### config.mk
export PLATFORM = asap7
export DESIGN_NAME = phase_sequencer
export DESIGN_NICKNAME = d
export VERILOG_FILES = /design/src/rtl/crforth_pkg.sv /design/src/rtl/phase_sequencer_wait_timer.sv /design/src/rtl/phase_sequencer.sv
export SDC_FILE = /design/constraint.sdc
export NUM_CORES = 1
export LEC_CHECK = 0
export BUFFER_PORTS_ARGS = -buffer_cell BUFx2_ASAP7_75t_R
export CAP_MARGIN = 10
export CORE_UTILIZATION = 25
export CORNER = WC
export CTS_BUF_LIST = BUFx8_ASAP7_75t_R
export DETAILED_ROUTE_END_ITERATION = 6
export PLACE_DENSITY = 0.4
export SYNTH_ARGS = -nofsm -noshare
export SYNTH_HDL_FRONTEND = slang
export SYNTH_SLANG_ARGS = --single-unit
### constraint.sdc
# times in ps, capacitances in fF
create_clock -name i_CLOCK -period 630 [get_ports i_CLOCK]
set_clock_uncertainty 20 [all_clocks]
set_input_delay 63 -clock i_CLOCK [delete_from_list [all_inputs] [get_ports i_CLOCK]]
set_output_delay 63 -clock i_CLOCK [all_outputs]
set_load 1 [all_outputs]
### src/rtl/crforth_pkg.sv
// Types shared by the phase sequencer, the CPU datapath and the debug unit.
package crforth_pkg;

    // Instruction phase; also the encoding presented on o_PHASE.
    typedef enum logic [1:0] {
        PH_IDLE = 2'd0,
        PH_X    = 2'd1,
        PH_Y    = 2'd2,
        PH_Z    = 2'd3
    } phase_t;

endpackage

### src/rtl/phase_sequencer_wait_timer.sv
// Counts consecutive stalled cycles in one phase. expire fires on a stalled
// cycle that arrives after WAIT_MAX stalls have already been absorbed.
module wait_timer #(
    parameter int WAIT_W   = 8,
    parameter int WAIT_MAX = 255
) (
    input  logic clk,
    input  logic rst,
    input  logic clear,
    input  logic enable,
    output logic expire
);

    localparam logic [WAIT_W-1:0] LIMIT = WAIT_W'(WAIT_MAX);

    logic [WAIT_W-1:0] count;

    assign expire = enable & (count == LIMIT);

    // Stall counter: restarts whenever the phase is not stalled or the limit trips.
    always_ff @(posedge clk or posedge rst) begin
        if (rst) begin
            count <= '0;
        end else if (clear || expire) begin
            count <= '0;
        end else if (enable) begin
            count <= count + WAIT_W'(1);
        end
    end

endmodule

### src/rtl/phase_sequencer.sv
// Single-clock X/Y/Z phase sequencer with run/halt/single-step control,
// memory wait-state stalls and a sticky stall timeout.
//
//  state   | meaning
//  --------+-----------------------------------------------------------
//  PH_IDLE | halted; waits for run or step (never leaves after timeout)
//  PH_X    | phase X; strobes o_CYCLEX when not stalled
//  PH_Y    | phase Y; strobes o_CYCLEY when not stalled
//  PH_Z    | phase Z; strobes o_CYCLEZ, retires the instruction
module phase_sequencer
    import crforth_pkg::*;
#(
    parameter int CNT_W    = 16,
    parameter int WAIT_MAX = 255,
    parameter int WAIT_W   = 8
) (
    input  logic             i_CLOCK,
    input  logic             i_RESET,
    input  logic             i_RUN,
    input  logic             i_STEP,
    input  logic             i_HALT_REQ,
    input  logic             i_WAIT,
    output logic             o_CYCLEX,
    output logic             o_CYCLEY,
    output logic             o_CYCLEZ,
    output logic [1:0]       o_PHASE,
    output logic             o_HALTED,
    output logic             o_TIMEOUT,
    output logic [CNT_W-1:0] o_INSTR_COUNT
);

    phase_t state;
    phase_t state_nxt;
    logic   halt_pend;
    logic   halt_pend_nxt;
    logic   step_mode;
    logic   step_mode_nxt;
    logic   timeout_nxt;
    logic   retire;
    logic   stalled;
    logic   expire;

    // Stalls only count while an instruction is in flight; IDLE ignores i_WAIT.
    assign stalled = (state != PH_IDLE) & i_WAIT;

    wait_timer #(
        .WAIT_W   (WAIT_W),
        .WAIT_MAX (WAIT_MAX)
    ) u_wait_timer (
        .clk    (i_CLOCK),
        .rst    (i_RESET),
        .clear  (~stalled),
        .enable (stalled),
        .expire (expire)
    );

    // Strobes are combinational so a stall or reset removes them in the same cycle.
    assign o_CYCLEX = (state == PH_X) & ~i_WAIT;
    assign o_CYCLEY = (state == PH_Y) & ~i_WAIT;
    assign o_CYCLEZ = (state == PH_Z) & ~i_WAIT;
    assign o_PHASE  = state;
    assign o_HALTED = (state == PH_IDLE);

    // Next-state and control-flag logic.
    always_comb begin
        state_nxt     = state;
        halt_pend_nxt = halt_pend;
        step_mode_nxt = step_mode;
        timeout_nxt   = o_TIMEOUT;
        retire        = 1'b0;

        if ((state != PH_IDLE) && i_HALT_REQ) begin
            halt_pend_nxt = 1'b1;
        end

        if (state == PH_IDLE) begin
            if (!o_TIMEOUT && !i_HALT_REQ) begin
                if (i_RUN) begin
                    state_nxt     = PH_X;
                    step_mode_nxt = 1'b0;
                end else if (i_STEP) begin
                    state_nxt     = PH_X;
                    step_mode_nxt = 1'b1;
                end
            end
        end else if (expire) begin
            // Abandon the instruction: no strobe, nothing retired, locked until reset.
            state_nxt   = PH_IDLE;
            timeout_nxt = 1'b1;
        end else if (!i_WAIT) begin
            if (state == PH_X) begin
                state_nxt = PH_Y;
            end else if (state == PH_Y) begin
                state_nxt = PH_Z;
            end else begin
                retire = 1'b1;
                // A halt request landing in the Z cycle itself still stops here.
                if (halt_pend || i_HALT_REQ || step_mode || !i_RUN) begin
                    state_nxt     = PH_IDLE;
                    halt_pend_nxt = 1'b0;
                    step_mode_nxt = 1'b0;
                end else begin
                    state_nxt = PH_X;
                end
            end
        end
    end

    // State register and control flags.
    always_ff @(posedge i_CLOCK or posedge i_RESET) begin
        if (i_RESET) begin
            state     <= PH_IDLE;
            halt_pend <= 1'b0;
            step_mode <= 1'b0;
            o_TIMEOUT <= 1'b0;
        end else begin
            state     <= state_nxt;
            halt_pend <= halt_pend_nxt;
            step_mode <= step_mode_nxt;
            o_TIMEOUT <= timeout_nxt;
        end
    end

    // Retired-instruction counter, wraps naturally.
    always_ff @(posedge i_CLOCK or posedge i_RESET) begin
        if (i_RESET) begin
            o_INSTR_COUNT <= '0;
        end else if (retire) begin
            o_INSTR_COUNT <= o_INSTR_COUNT + CNT_W'(1);
        end
    end

endmodule

### asap7_excerpts/config.mk
# Excerpt of asap7/config.mk
# The design's config.mk overrides what is set with ?=.
export DONT_USE_CELLS          = *x1p*_ASAP7* *xp*_ASAP7*
export DONT_USE_CELLS          += SDF* ICG*
export IO_PLACER_H             ?= M4
export IO_PLACER_V             ?= M5
export MIN_ROUTING_LAYER       ?= M2
export MIN_CLK_ROUTING_LAYER   ?= M4
export MAX_ROUTING_LAYER       ?= M7
### asap7_excerpts/tech.lef
# Excerpt of asap7/lef/asap7_tech_1x_201209.lef
LAYER M2
  TYPE ROUTING ;
  DIRECTION HORIZONTAL ;
  WIDTH 0.018 ;
  PITCH 0.045 0.036 ;
END M2
LAYER M3
  TYPE ROUTING ;
  DIRECTION VERTICAL ;
  PITCH 0.036 ;
  WIDTH 0.018 ;
END M3
LAYER M4
  TYPE ROUTING ;
  DIRECTION HORIZONTAL ;
  PITCH 0.048 ;
  WIDTH 0.024 ;
END M4
LAYER M5
  TYPE ROUTING ;
  DIRECTION VERTICAL ;
  PITCH 0.048 ;
  WIDTH 0.024 ;
END M5
LAYER M6
  TYPE ROUTING ;
  DIRECTION HORIZONTAL ;
  PITCH 0.064 ;
  WIDTH 0.032 ;
END M6
LAYER M7
  TYPE ROUTING ;
  DIRECTION VERTICAL ;
  PITCH 0.064 ;
  WIDTH 0.032 ;
  TYPE ROUTING ;
  DIRECTION VERTICAL ;
END M7
# Excerpt of asap7/lef/asap7sc7p5t_28_R_1x_220121a.lef
SITE asap7sc7p5t
  CLASS CORE ;
  SIZE 0.054 BY 0.270 ;
END asap7sc7p5t
### asap7_excerpts/setRC.tcl
# Excerpt of asap7/setRC.tcl
# kohm/um and fF/um, for estimates until the routed wires are extracted.
set_layer_rc -layer M2 -resistance 4.62311E-02 -capacitance 1.84542E-01
set_layer_rc -layer M3 -resistance 3.63251E-02 -capacitance 1.53955E-01
set_layer_rc -layer M4 -resistance 2.03083E-02 -capacitance 1.89434E-01
set_layer_rc -layer M5 -resistance 1.93005E-02 -capacitance 1.71593E-01
set_layer_rc -layer M6 -resistance 1.18619E-02 -capacitance 1.76146E-01
set_layer_rc -layer M7 -resistance 1.25311E-02 -capacitance 1.47030E-01
set_wire_rc -signal -resistance 3.23151E-02 -capacitance 1.73323E-01
set_wire_rc -clock -resistance 5.13971E-02 -capacitance 1.44549E-01
### asap7_excerpts/cells.lib
/* Excerpt of the cell library that the flow read, with its values unchanged. Cells: for some kinds
   of gate, the type with the most total area after synthesis of the first run. It also covers part
   of the worst setup path after synthesis of the first run. Some of that path's arcs have their
   delay table, in full. Where several tables fit an arc's edges, the slowest sets its delay; tables
   that set no delay on this path are left out. Units and nominal conditions, the same in each file,
   are given once. Everything else is left out. */
/* asap7/lib/NLDM/asap7sc7p5t_INVBUF_RVT_SS_nldm_220122.lib.gz */
library (asap7sc7p5t_INVBUF_RVT_SS_nldm_211120) {
  delay_model : table_lookup;
  capacitive_load_unit (1,ff);
  leakage_power_unit : "1pW";
  time_unit : "1ps";
  voltage_unit : "1V";
  nom_temperature : 100;
  nom_voltage : 0.63;
  operating_conditions (PVT_0P63V_100C) {
    process : 1;
    temperature : 100;
    voltage : 0.63;
  }
  cell (INVx1_ASAP7_75t_R) {
    area : 0.04374;
    leakage_power () {
      value : 707.158;
    }
    pin (Y) {
      direction : output;
      function : "!A";
      max_capacitance : 46.08;
    }
    pin (A) {
      direction : input;
      capacitance : 0.578766;
    }
  }
}
/* asap7/lib/NLDM/asap7sc7p5t_SEQ_RVT_SS_nldm_220123.lib */
library (asap7sc7p5t_SEQ_RVT_SS_nldm_220123) {
  lu_table_template (delay_template_7x7) {
    variable_1 : input_net_transition;
    variable_2 : total_output_net_capacitance;
  }
  cell (DFFASRHQNx1_ASAP7_75t_R) {
    area : 0.37908;
    leakage_power () {
      value : 4004.39;
    }
    pin (QN) {
      direction : output;
      function : "IQN";
      max_capacitance : 46.08;
      timing () {
        related_pin : "CLK";
        timing_sense : non_unate;
        timing_type : rising_edge;
        cell_fall (delay_template_7x7) {
          index_1 ("5, 10, 20, 40, 80, 160, 320");
          index_2 ("0.72, 1.44, 2.88, 5.76, 11.52, 23.04, 46.08");
          values ( \
            "80.3453, 89.6984, 103.894, 124.444, 157.11, 215.258, 327.35", \
            "82.1774, 91.5516, 105.75, 126.286, 158.988, 217.08, 329.112", \
            "85.879, 95.2297, 109.433, 129.978, 162.66, 220.817, 332.963", \
            "92.7843, 102.134, 116.347, 136.878, 169.595, 227.733, 339.94", \
            "103.8, 113.186, 127.4, 147.952, 180.674, 238.76, 350.848", \
            "119.48, 128.851, 143.06, 163.615, 196.357, 254.443, 366.515", \
            "141.763, 151.05, 165.217, 185.76, 218.484, 276.574, 388.898" \
          );
        }
      }
    }
    pin (CLK) {
      direction : input;
      capacitance : 0.433982;
    }
    pin (D) {
      direction : input;
      capacitance : 0.527811;
    }
    pin (RESETN) {
      direction : input;
      capacitance : 0.704025;
    }
    pin (SETN) {
      direction : input;
      capacitance : 1.02641;
    }
    ff (IQN,IQNN) {
      clear : "!SETN";
      clocked_on : "CLK";
      next_state : "!D";
      preset : "!RESETN";
    }
  }
}
/* asap7/lib/NLDM/asap7sc7p5t_SIMPLE_RVT_SS_nldm_211120.lib.gz */
library (asap7sc7p5t_SIMPLE_RVT_SS_nldm_211120) {
  lu_table_template (delay_template_7x7_x1) {
    variable_1 : input_net_transition;
    variable_2 : total_output_net_capacitance;
  }
  cell (OR3x1_ASAP7_75t_R) {
    area : 0.08748;
    leakage_power () {
      value : 1201.74;
    }
    pin (Y) {
      direction : output;
      function : "(A) + (B) + (C)";
      max_capacitance : 46.08;
    }
    pin (A) {
      direction : input;
      capacitance : 0.549179;
    }
    pin (B) {
      direction : input;
      capacitance : 0.510903;
    }
    pin (C) {
      direction : input;
      capacitance : 0.511424;
    }
  }
  cell (XNOR2x1_ASAP7_75t_R) {
    area : 0.17496;
    pin (Y) {
      direction : output;
      function : "(A * B) + (!A * !B)";
      max_capacitance : 46.08;
      timing () {
        related_pin : "B";
        timing_sense : negative_unate;
        timing_type : combinational;
        when : "!A";
        cell_rise (delay_template_7x7_x1) {
          index_1 ("5, 10, 20, 40, 80, 160, 320");
          index_2 ("0.72, 1.44, 2.88, 5.76, 11.52, 23.04, 46.08");
          values ( \
            "14.7388, 19.4558, 28.696, 46.9936, 83.4656, 156.255, 301.836", \
            "16.0648, 20.7886, 30.0846, 48.3892, 84.8596, 157.716, 303.252", \
            "18.6137, 23.3377, 32.6307, 50.9485, 87.4187, 160.209, 305.742", \
            "22.6811, 28.1263, 37.6479, 56.0862, 92.6473, 165.381, 310.882", \
            "28.1517, 34.8393, 46.4189, 66.2079, 102.768, 175.481, 321.024", \
            "35.5473, 43.8451, 58.4673, 82.4853, 123.197, 195.044, 341.561", \
            "45.4114, 56.3098, 74.9241, 105.14, 154.272, 236.759, 383.023" \
          );
        }
      }
    }
    pin (A) {
      direction : input;
      capacitance : 1.3931;
    }
    pin (B) {
      direction : input;
      capacitance : 1.40192;
    }
  }
  cell (XNOR2x2_ASAP7_75t_R) {
    area : 0.16038;
    leakage_power () {
      value : 3279.96;
    }
    pin (Y) {
      direction : output;
      function : "(A * B) + (!A * !B)";
      max_capacitance : 92.16;
    }
    pin (A) {
      direction : input;
      capacitance : 0.902191;
    }
    pin (B) {
      direction : input;
      capacitance : 0.858791;
    }
  }
}
-- Use of the excerpt's cells after synthesis of the first run
- cells by type (cell ; number ; total area (µm²)):
    DFFASRHQNx1 ; 29 ; 10.993
    XNOR2x2 ; 9 ; 1.443
    INVx1 ; 25 ; 1.094
    OR3x1 ; 11 ; 0.962
    XNOR2x1 ; 2 ; 0.350
    other types (19) ; 60 ; 6.094
    total ; 136 ; 20.937

-- Slew, load and delay along the worst setup path after synthesis of the first run
No wires, ideal clock.
- kind: reg2reg
- launch clock arrival: 0.0 ps
- arc by arc (cell ; timing arc ; edge in and out ; input slew (ps) ; fanout ; load capacitance (fF) ; cell delay (ps) ; output arrival (ps)):
    DFFASRHQNx1 ; CLK -> QN ; rise -> fall ; 0.0 ; 1 ; 1.12 ; 83.7 ; 83.7
    BUFx6f ; A -> Y ; fall -> fall ; 40.5 ; 9 ; 5.70 ; 39.1 ; 122.8
    OR5x1 ; D -> Y ; fall -> fall ; 17.5 ; 5 ; 3.10 ; 91.8 ; 214.6
    OR4x1 ; C -> Y ; fall -> fall ; 51.0 ; 1 ; 0.59 ; 62.8 ; 277.4
    BUFx3 ; A -> Y ; fall -> fall ; 21.7 ; 8 ; 5.18 ; 38.6 ; 315.9
    OR5x1 ; D -> Y ; fall -> fall ; 24.6 ; 1 ; 1.40 ; 80.1 ; 396.0
    XNOR2x1 ; B -> Y ; fall -> rise ; 34.3 ; 1 ; 0.53 ; 20.1 ; 416.2
- arrival: 416.2 ps
- data required time: 572.6 ps
- slack: 156.4 ps

==> results of run 1 <==
==> sequential cells by signal, indices dropped and copies added (netlist names) <==
name	cells
o_INSTR_COUNT	16
u_wait_timer.count	8
o_PHASE	2
halt_pend	1
o_TIMEOUT	1
step_mode	1
==> final timing paths <==
path	startpoint	end	slack, ps	cells after the start
setup / recovery	o_PHASE[0]$_DFFE_PP0P_	o_INSTR_COUNT[14]$_DFFE_PP0P_	139	4
hold reg to reg	halt_pend$_DFF_PP0_	halt_pend$_DFF_PP0_	65	1
min in group asynchronous	i_RESET	o_INSTR_COUNT[10]$_DFFE_PP0P_	28	2
setup reg to reg	o_PHASE[0]$_DFFE_PP0P_	o_INSTR_COUNT[14]$_DFFE_PP0P_	139	4
hold / removal	i_HALT_REQ	halt_pend$_DFF_PP0_	19	3
max in group asynchronous	i_RESET	o_TIMEOUT$_DFFE_PP0P_	524	2
==> metal layers <==
metal	GRT usage, %	up-vias	routed length, µm
M7	0	-	0
M6	0	0	0
M5	1.83	0	23
M4	1.99	25	21
M3	7.72	47	180
M2	7.53	763	143
M1	-	521	-
==> metrics by stage <==
stage / setup WS [ps] / area (µm²) / std cells / power [mW] / hold WS, ps
3_3_place_gp: 141 / 25.8 / 255 / 0.102 / 64.2
5_1_grt: 126 / 26.9 / 262 / 0.147 / 19.4
2_1_floorplan: 156 / 22.2 / 164 / 0.0906 / 54.5
3_5_place_dp: 136 / 25.8 / 255 / 0.103 / 65.9
4_1_cts: 136 / 26.9 / 262 / 0.143 / 19.4
6_report: 139 / 26.9 / 262 / 0.141 / 18.9
==> worst max-delay path: stages, from the launching register on <==
cell	delay (ps)
DFFASRHQNx1	130
OR5x1	100
OR4x1	101
OR5x1	89
XNOR2x1	21
==> layout make-up <==
type                    count  share of cell area (%)
clock inverters             1                   0.163
clock buffers               6                    3.91
repair buffers             29                    7.87
multi-input cells          77                    31.1
flip-flops and latches     29                    40.9
inverters                  25                    4.13
tie cells                  29                    4.72
well taps                  66                    7.17
==> cells by family after synthesis <==
logic type                count (synthesis)  synth area share, %
other                                     1                0.209
buffers and inverters                    29                 7.38
AOI/OAI and AO/OA                        11                 6.34
and+or+nand+nor                          53                 23.5
DFF                                      29                 52.5
xor gates and xnor gates                 13                 10.1
==> cell usage in the layout, fill, tap and decap left out <==
cell / count
OAI21x1: 5
BUFx2: 29
BUFx8: 6
TIEHIx1: 29
DFFASRHQNx1: 29
NOR2x1: 3
AO22x1: 1
AND5x1: 1
OR5x1: 3
XNOR2x2: 9
NAND2x1: 8
OR3x1: 11
AND3x1: 7
INVx1: 25
AO31x2: 1
OR2x2: 3
OR4x1: 6
NAND3x1: 1
XNOR2x1: 2
AO21x1: 3
XOR2x2: 2
AOI21x1: 1
INVx2: 1
AND2x2: 10
==> synthesized netlist by cell type <==
master	n	area, µm²
OR4x1	6	0.612
AO22x1	1	0.131
NAND3x1	1	0.160
AND2x2	10	0.875
OAI21x1	5	0.583
OR5x1	3	0.350
AOI21x1	1	0.117
XOR2x2	2	0.321
NAND2x1	8	0.700
XNOR2x1	2	0.350
BUFx3	1	0.0875
BUFx2	1	0.0729
AND5x1	1	0.117
AO21x1	3	0.262
AND3x1	7	0.612
DFFASRHQNx1	29	11.0
NOR2x1	3	0.262
TIEHIx1	1	0.0437
AO31x2	1	0.233
OR3x1	11	0.962
BUFx6f	2	0.292
OR2x2	3	0.262
INVx1	25	1.09
XNOR2x2	9	1.44
==> power groups by stage <==
| stage | sequential, mW | clock (mW) | combinational, mW |
|---|---|---|---|
| 2_1_floorplan | 0.0548 | 0 | 0.0358 |
| 3_3_place_gp | 0.0572 | 0 | 0.0450 |
| 3_5_place_dp | 0.0574 | 0 | 0.0452 |
| 4_1_cts | 0.0567 | 0.0403 | 0.0455 |
| 5_1_grt | 0.0576 | 0.0419 | 0.0476 |
| 6_report | 0.0566 | 0.0395 | 0.0445 |
==> results.txt, run 1 <==
----------------------------------------------------
[Cells and area]
  Final net count ... 202
  Layout fillers ... 414
  Footprint of the multi-input gates ... 8.35 µm²
  Sequential cell area in the final layout ... 11.0 µm²
  Relative area change from synthesis to final layout ... 28.3%
  Number of diodes ... 0
  Post-Route Utilization ... 33.2%
  Share of cells above drive strength 1 ... 31.1%

[Clock network]
  Clock input transition at the sequential cells of the worst setup and hold paths ... 18 ps
  Clk Latency, worst-skew pair ... 65 ps
  CTS tree ... built
  Total clock sinks ... 29
  Post CTS Setup Buffer Count ... 0
  Post-CTS sizing ... 0
  Number of buffers added to fix hold violations after cts ... 0
  Number of buffers created by CTS ... 5
  CTS HTree Levels ... 2
  Clock root buffer ... BUFx8
  Worst-case clock buffer depth ... 2

[Yosys]
  Register area share after synthesis ... 52.5%
  Flops & latches, synth ... 29
  Number of distinct library cells after synthesis ... 24
  Post-Synthesis Cells ... 136
  Post-synthesis cell area ... 20.9 µm²
  Syn avg cell area ... 0.154 µm²
  YS warnings ... 1

[Pwr]
  Part of the power in registers ... 40.3%
  Switching Share ... 31.4%
  Relative contribution of combinational cells to total power ... 31.6%
  Switching pwr ... 0.0441 mW
  Clock network fraction of design power ... 28.1%
  Leakage power total ... 226 nW
  Internal power summed over all cells ... 0.0963 mW
  PD cells ... 5240 mW/mm²
  Max rail drop VDD ... 977 µV

[STA]
  Worst slew margin ... 40.1%
  Number of hold violations in the final report ... 0
  F_max ... 2040 MHz
  Setup Total Neg Slack ... 0 ps
  Count of final max-slew check failures ... 0
  Unrepaired setup endpoints after global routing ... false
  Shortest period the worst path allows ... 491 ps
  Measured slew at the worst slew-check pin ... 192 ps
  Number of setup violations in the final report ... 0
  Post-route clock period utilization ... 78.0%

[Placement]
  Post-detailed-placement half-perimeter wirelength ... 284 µm
  Global placer's final weighted congestion ... 0.499
  Buffers added on ports ... 28

[Global routing]
  Maximum number of pins on one net before global-route repair ... 30
  Total Routing Usage GR ... 3.89%
  Wire length of the first global-routing pass ... 602 µm
  Via count of the first global-routing pass ... 1407
  Total gr overflow ... 0

[Detailed routing]
  Drt pass-1 iters ... 2
  Antenna viol nets, final ... 0
  Wirelength, routed ... 369 µm
  Average vias per placed instance ... 5.18
  Average routed wire per standard cell ... 1.41 µm
  Number of DRC markers in iteration 0 ... 31
  Number of remaining DRC errors ... 0
  Via total after detailed routing ... 1356

[Floorplan]
  Die H ... 11.2 µm
  Number of standard-cell rows in the floorplan ... 33
  Die ar. ... 124 µm²
  Placeable core region ... 80.8 µm²
  Top Ports ... 29
  X dimension of the die ... 11.2 µm
  Starting density of the core ... 25.9%

[Job]
  Max-cap violations ... 0

[Worst setup path]
  Critical Path Sink Type ... register
  Peak fanout along the critical path ... 8
  Element type at the critical path start ... register
  Data required time of the critical path ... 645 ps
  Arrival time at the worst endpoint ... 506 ps
  Critical setup path kind ... register to register

[Hold path]
  Worst min path class ... input pin to register

[Outcome]
  Outcome ... completed

----------------------------------------------------
Note: power is estimated with default switching activity, not from simulation.
==> inputs of run 2 (changes only) <==
--- a/config.mk
+++ b/config.mk
@@ -5,6 +5,7 @@
 export SDC_FILE = /design/constraint.sdc
 export NUM_CORES = 1
 export LEC_CHECK = 0
+export ABC_AREA = 1
 export BUFFER_PORTS_ARGS = -buffer_cell BUFx2_ASAP7_75t_R
 export CAP_MARGIN = 10
 export CORE_UTILIZATION = 25
==> constraint.sdc (replaced) <==
# times in ps, capacitances in fF
create_clock -name i_CLOCK -period 460 [get_ports i_CLOCK]
set_clock_uncertainty 20 [all_clocks]
set_input_delay 46 -clock i_CLOCK [delete_from_list [all_inputs] [get_ports i_CLOCK]]
set_output_delay 46 -clock i_CLOCK [all_outputs]
set_load 1 [all_outputs]
==> run 2 against run 1 <==
Net effect:
- sequential share of layout area down 4.6 points
- global-route usage rose by 0.082 points
- register-to-register slack worse by 96 ps
- synthesized area up 14%
==> results.txt, run 2 <==
----------------------------------------------------
[Yosys]
  Top cell type's share of synthesized area ... 45.9%
  Syn avg cell area ... 0.142 µm²
  Library cell occupying the most area in the post-synthesis netlist ... DFFASRHQNx1
  Top post-synthesis cells by area ... DFFASRHQNx1, XOR2x2, NAND2x1
  Top FF cell, synth ... DFFASRHQNx1
  YS warnings ... 1
  Post-synthesis cell area ... 23.9 µm²
  Cell with the most instances after synthesis ... DFFASRHQNx1
  Commonest cells in the synthesized netlist ... DFFASRHQNx1, NAND2x1, INVx1
  Register area share after synthesis ... 45.9%
  Post-Synthesis Cells ... 169
  Number of distinct library cells after synthesis ... 21
  Async S/R FF share, synth ... 100%
  Flops & latches, synth ... 29

[Pwr]
  Switching pwr ... 0.0437 mW
  Part of the power in registers ... 38.5%
  PD cells ... 4410 mW/mm²
  Relative contribution of combinational cells to total power ... 23.9%
  Leakage power total ... 311 nW
  Internal power summed over all cells ... 0.0894 mW
  Clock network fraction of design power ... 37.6%
  Switching Share ... 32.8%
  Max rail drop VDD ... 1090 µV

[STA]
  Post-route clock period utilization ... 90.6%
  Smallest hold slack ... 5.40 ps
  Count of final max-slew check failures ... 0
  Number of setup violations in the final report ... 0
  Worst slew margin ... 38.9%
  Number of hold violations in the final report ... 0
  F_max ... 2400 MHz
  Setup slack after layout ... 43.3 ps
  Setup Total Neg Slack ... 0 ps
  Measured slew at the worst slew-check pin ... 195 ps
  Shortest period the worst path allows ... 417 ps
  Unrepaired setup endpoints after global routing ... false

[Clock network]
  Clock root buffer ... BUFx8
  CTS HTree Levels ... 2
  CTS tree ... built
  Clock input transition at the sequential cells of the worst setup and hold paths ... 19 ps
  Number of buffers created by CTS ... 5
  Post-CTS sizing ... 0
  Clk Latency, worst-skew pair ... 65 ps
  Number of buffers added to fix hold violations after cts ... 0
  Post CTS Setup Buffer Count ... 0
  Total clock sinks ... 29
  Worst-case clock buffer depth ... 2

[Detailed routing]
  Average vias per placed instance ... 4.85
  Wirelength, routed ... 403 µm
  Number of DRC markers in iteration 0 ... 27
  Average routed wire per standard cell ... 1.33 µm
  Number of remaining DRC errors ... 0
  Antenna viol nets, final ... 0
  Via total after detailed routing ... 1471
  Drt pass-1 iters ... 2

[Cells and area]
  Max FFs per register ... 16
  Layout fillers ... 474
  Relative area change from synthesis to final layout ... 26.4%
  Sequential cell area in the final layout ... 11.0 µm²
  Share of cells above drive strength 1 ... 29.6%
  Final net count ... 238
  Final Instance Area ... 30.3 µm²
  Largest register by flop count ... o_INSTR_COUNT
  Most used cells in the layout excluding fill and tap cells ... DFFASRHQNx1, TIEHIx1, BUFx2
  Footprint of the multi-input gates ... 11.4 µm²
  Post-Route Utilization ... 33.0%
  Number of diodes ... 0

[Global routing]
  Wire length of the first global-routing pass ... 691 µm
  Total Routing Usage GR ... 3.97%
  Via count of the first global-routing pass ... 1478
  Total gr overflow ... 0
  Maximum number of pins on one net before global-route repair ... 30

[Worst setup path]
  Arrival time at the worst endpoint ... 432 ps
  Element type at the critical path start ... register
  Crit-path cells ... NOR2x2, NAND2x2, NOR2x1, NAND2x2, NOR2x1, XOR2x2
  Critical Path Sink Type ... register
  Critical setup path kind ... register to register
  Critical Path Slowest Stage Cell ... DFFASRHQNx1
  Peak fanout along the critical path ... 7
  Data required time of the critical path ... 476 ps
  Largest stage delay on the critical path ... 118 ps

[Floorplan]
  Die ar. ... 139 µm²
  Number of standard-cell rows in the floorplan ... 35
  X dimension of the die ... 11.8 µm
  Starting density of the core ... 26.1%
  Die H ... 11.8 µm
  Top Ports ... 29
  Placeable core region ... 91.9 µm²

[Placement]
  Post-detailed-placement half-perimeter wirelength ... 317 µm
  Buffers added on ports ... 28
  Placement Cell Area ... 29.3 µm²
  Worst slack, placed ... 41.3 ps
  Global placer's final weighted congestion ... 0.487

[Outcome]
  Outcome ... completed

[Hold path]
  Worst min path class ... input pin to register

[Job]
  Max-cap violations ... 0

----------------------------------------------------
run 2: cell count changes after synthesis, moves of 4 or more:
| cell | delta |
|---|---|
| AND2x2 | -4 |
| OR3x1 | -8 |
| XOR2x2 | +13 |
| NAND2x1 | +19 |
| XNOR2x2 | -8 |
| OR4x1 | -6 |
| NOR2x1 | +22 |
| INVx2 | +5 |
run 2: routing by layer:
layer / vias up / global-route usage (%) / wire length, µm
M5: 0 / 1.84 / 22
M2: 809 / 9.21 / 181
M1: 598 / - / -
M4: 20 / 1.69 / 25
M6: 0 / 0 / 0
M7: - / 0 / 0
M3: 44 / 6.94 / 175
run 2: area by class of cell:
class	count	share of cell area, %
well taps	70	6.74
clock inverters	3	0.434
inverters	31	4.77
repair buffers	29	6.98
clock buffers	5	2.89
multi-input cells	107	37.7
tie cells	29	4.19
flip-flops and latches	29	36.3
run 2: cell families (layout without fill, tap and decap cells):
family,count (synthesis),after routing,synth area share [%]
AOI/OAI and AO/OA,14,14,6.58
other,1,29,0.183
buffers and inverters,32,68,6.27
xor gates and xnor gates,16,16,10.7
and+or+nand+nor,77,77,30.3
DFF,29,29,45.9
run 2: power by group through the flow:
stage	sequential, mW	combinational [mW]	clock [mW]
5_1_grt	0.0519	0.0342	0.0540
3_5_place_dp	0.0523	0.0322	0
3_3_place_gp	0.0524	0.0324	0
4_1_cts	0.0516	0.0323	0.0518
2_1_floorplan	0.0524	0.0242	0
6_report	0.0514	0.0319	0.0501
run 2: worst max-delay path, delay by kind of cell, from the launching register on:
| kind | cells | cell delay [ps] |
|---|---|---|
| AND/OR/NAND/NOR | 5 | 195 |
| flip-flops | 1 | 118 |
| XOR/XNOR | 1 | 52 |
run 2: per-stage QoR:
step	power, mW	cells
after floorplan	0.0766	197
after global placement	0.0848	295
after detailed placement	0.0846	295
after CTS	0.136	303
after global routing	0.140	303
final	0.133	303
run 2: worst paths after layout:
| path | cells after the start | startpoint | to | slack (ps) |
|---|---|---|---|---|
| max reg2reg | 6 | o_PHASE[1]$_DFFE_PP0P_ | o_INSTR_COUNT[12]$_DFFE_PP0P_ | 43 |
| min in group asynchronous | 2 | i_RESET | o_INSTR_COUNT[15]$_DFFE_PP0P_ | 13 |
| min | 3 | i_RUN | step_mode$_DFFE_PP0P_ | 5 |
| max | 6 | o_PHASE[1]$_DFFE_PP0P_ | o_INSTR_COUNT[12]$_DFFE_PP0P_ | 43 |
| max in group asynchronous | 2 | i_RESET | o_TIMEOUT$_DFFE_PP0P_ | 369 |
| min reg2reg | 1 | o_TIMEOUT$_DFFE_PP0P_ | o_TIMEOUT$_DFFE_PP0P_ | 62 |
==> inputs of run 3 (changes only) <==
--- a/config.mk
+++ b/config.mk
@@ -5,7 +5,7 @@
 export SDC_FILE = /design/constraint.sdc
 export NUM_CORES = 1
 export LEC_CHECK = 0
-export ABC_AREA = 1
+export ABC_AREA = 0
 export BUFFER_PORTS_ARGS = -buffer_cell BUFx2_ASAP7_75t_R
 export CAP_MARGIN = 10
 export CORE_UTILIZATION = 25
==> run 3 against run 2 <==
Net effect:
- cell area is 9.6% lower
- utilization up 0.90 points
- critical path type unchanged
- largest cell class is now sequential cells
- global-route usage up 0.11 points
- largest power group unchanged
- via count decreased by 5.2%
- first-iteration DRC count grew 26%
==> results.txt, run 3 (synthesis results as in run 1) <==
----------------------------------------------------
[Worst setup path]
  Peak fanout along the critical path ... 8
  Arrival time at the worst endpoint ... 459 ps
  Slack of the worst reg-to-reg path ... 15 ps
  Critical Path Sink Type ... register
  Source of the worst register-to-register timing path ... o_PHASE[1]$_DFFE_PP0P_
  Largest stage delay on the critical path ... 99 ps
  Number of cells traversed by the worst register-to-register path ... 4
  Critical Path Slowest Stage Cell ... OR4x2
  Worst reg2reg endpoint ... o_INSTR_COUNT[14]$_DFFE_PP0P_
  Element type at the critical path start ... register
  CP dominant cell by count ... OR5x1
  Data required time of the critical path ... 474 ps
  Crit-path cells ... OR5x1, OR4x2, OR5x1, XNOR2x1
  Critical setup path kind ... register to register
  Startpoint of the most critical setup path ... o_PHASE[1]$_DFFE_PP0P_

[STA]
  Unrepaired setup endpoints after global routing ... false
  Count of final max-slew check failures ... 0
  Worst slew margin ... 39.3%
  F_max ... 2250 MHz
  Shortest period the worst path allows ... 445 ps
  Setup slack after layout ... 15.1 ps
  Number of setup violations in the final report ... 0
  Smallest hold slack ... 0.904 ps
  Setup Total Neg Slack ... 0 ps
  Post-route clock period utilization ... 96.7%
  Number of hold violations in the final report ... 0
  Measured slew at the worst slew-check pin ... 194 ps

[Global routing]
  Maximum number of pins on one net before global-route repair ... 30
  Wire length of the first global-routing pass ... 637 µm
  Total gr overflow ... 0
  Total Routing Usage GR ... 4.07%
  Via count of the first global-routing pass ... 1408

[Pwr]
  Clock network fraction of design power ... 25.8%
  Switching pwr ... 0.0618 mW
  Leakage power total ... 233 nW
  Max rail drop VDD ... 1710 µV
  Internal power summed over all cells ... 0.130 mW
  Relative contribution of combinational cells to total power ... 36.1%
  Switching Share ... 32.2%
  PD cells ... 7000 mW/mm²
  Total power ... 0.192 mW
  Part of the power in registers ... 38.2%

[Floorplan]
  Placeable core region ... 80.8 µm²
  Number of standard-cell rows in the floorplan ... 33
  X dimension of the die ... 11.2 µm
  Top Ports ... 29
  Die ar. ... 124 µm²
  Die H ... 11.2 µm
  Starting density of the core ... 25.9%

[Job]
  Max-cap violations ... 0

[Clock network]
  CTS HTree Levels ... 2
  Total clock sinks ... 29
  Number of buffers created by CTS ... 5
  Clock root buffer ... BUFx8
  Clock input transition at the sequential cells of the worst setup and hold paths ... 19 ps
  Clk Latency, worst-skew pair ... 65 ps
  Post CTS Setup Buffer Count ... 0
  CTS tree ... built
  Worst-case clock buffer depth ... 2

[Hold path]
  Sink of the worst hold path ... halt_pend$_DFF_PP0_
  Worst min path class ... input pin to register
  Depth of the worst hold-timing path ... 3
  Worst hold start ... i_HALT_REQ

[Placement]
  Worst slack, placed ... 7.34 ps
  Buffers added on ports ... 28
  Global placer's final weighted congestion ... 0.506
  Post-detailed-placement half-perimeter wirelength ... 291 µm
  Number of cells in the design after placement ... 263
  Placement Cell Area ... 26.3 µm²

[Detailed routing]
  Number of DRC markers in iteration 0 ... 34
  Antenna viol nets, final ... 0
  Wirelength, routed ... 381 µm
  Average routed wire per standard cell ... 1.41 µm
  Drt pass-1 iters ... 3
  Average vias per placed instance ... 5.14
  Number of remaining DRC errors ... 0
  Via total after detailed routing ... 1394

[Cells and area]
  Final cell count without fillers ... 271
  Post-Route Utilization ... 33.9%
  Most frequent standard cell in the layout excluding fill and tap cells ... BUFx2
  Sequential cell area in the final layout ... 11.0 µm²
  Share of cells above drive strength 1 ... 33.7%
  Relative area change from synthesis to final layout ... 30.7%
  Layout fillers ... 411
  Max FFs per register ... 16
  Most used cells in the layout excluding fill and tap cells ... BUFx2, DFFASRHQNx1, TIEHIx1
  Final Instance Area ... 27.4 µm²
  Number of diodes ... 0
  Largest register by flop count ... o_INSTR_COUNT
  Final net count ... 210
  Footprint of the multi-input gates ... 8.37 µm²

[Outcome]
  Outcome ... completed

----------------------------------------------------
[run 3: changes by cell type in the layout (fill, tap and decap cells not counted), moves of 4 or more]
cell,previous run,this run
NAND2x1,27,8
XNOR2x2,1,9
INVx2,6,1
OR4x1,0,5
BUFx2,29,37
XOR2x2,15,2
AND2x2,6,10
OR3x1,3,11
NOR2x1,25,3
[run 3: worst max-delay path by stage]
stage / to / cells after the start
4_1_cts: o_INSTR_COUNT[14]$_DFFE_PP0P_ / 4
5_1_grt: o_INSTR_COUNT[14]$_DFFE_PP0P_ / 4
3_5_place_dp: o_INSTR_COUNT[14]$_DFFE_PP0P_ / 4
6_report: o_INSTR_COUNT[14]$_DFFE_PP0P_ / 4
3_3_place_gp: o_INSTR_COUNT[14]$_DFFE_PP0P_ / 4
2_1_floorplan: o_INSTR_COUNT[14]$_DFFE_PP0P_ / 6
[run 3: metal layers]
metal	vias up	GRT usage [%]	routed length, µm
M1	538	-	-
M2	780	8.07	146
M3	50	8.09	190
M4	26	1.99	24
M5	0	1.80	19
M6	0	0	0
M7	-	0	0
[run 3: worst max-delay path, delay by kind of cell (launching register included)]
kind / cells / cell delay (ps)
xor gates and xnor gates: 1 / 22
and+or+nand+nor: 3 / 279
DFF: 1 / 92
[run 3: final cells by class]
type	instances	area share [%]
Timing Repair Buffer	37	9.86
Tie cell	29	4.64
Clock inverter	3	0.479
Inverter	25	4.05
Sequential cell	29	40.2
Clock buffer	5	3.20
Multi-Input combinational cell	77	30.6
Tap cell	66	7.03
[run 3: power by group through the flow]
stage	clock network (mW)	logic (mW)	registers (mW)
after global placement	0	0.0700	0.0739
after detailed placement	0	0.0700	0.0742
after floorplan	0	0.0490	0.0750
final	0.0494	0.0691	0.0731
after global routing	0.0528	0.0741	0.0742
after CTS	0.0509	0.0705	0.0732
[run 3: what timing repair did]
| action | 4_1_cts | 5_1_grt |
|---|---|---|
| hold buffers | 0 | 0 |
| resized for setup | 0 | 1 |
| setup endpoints to repair | 0 | 1 |
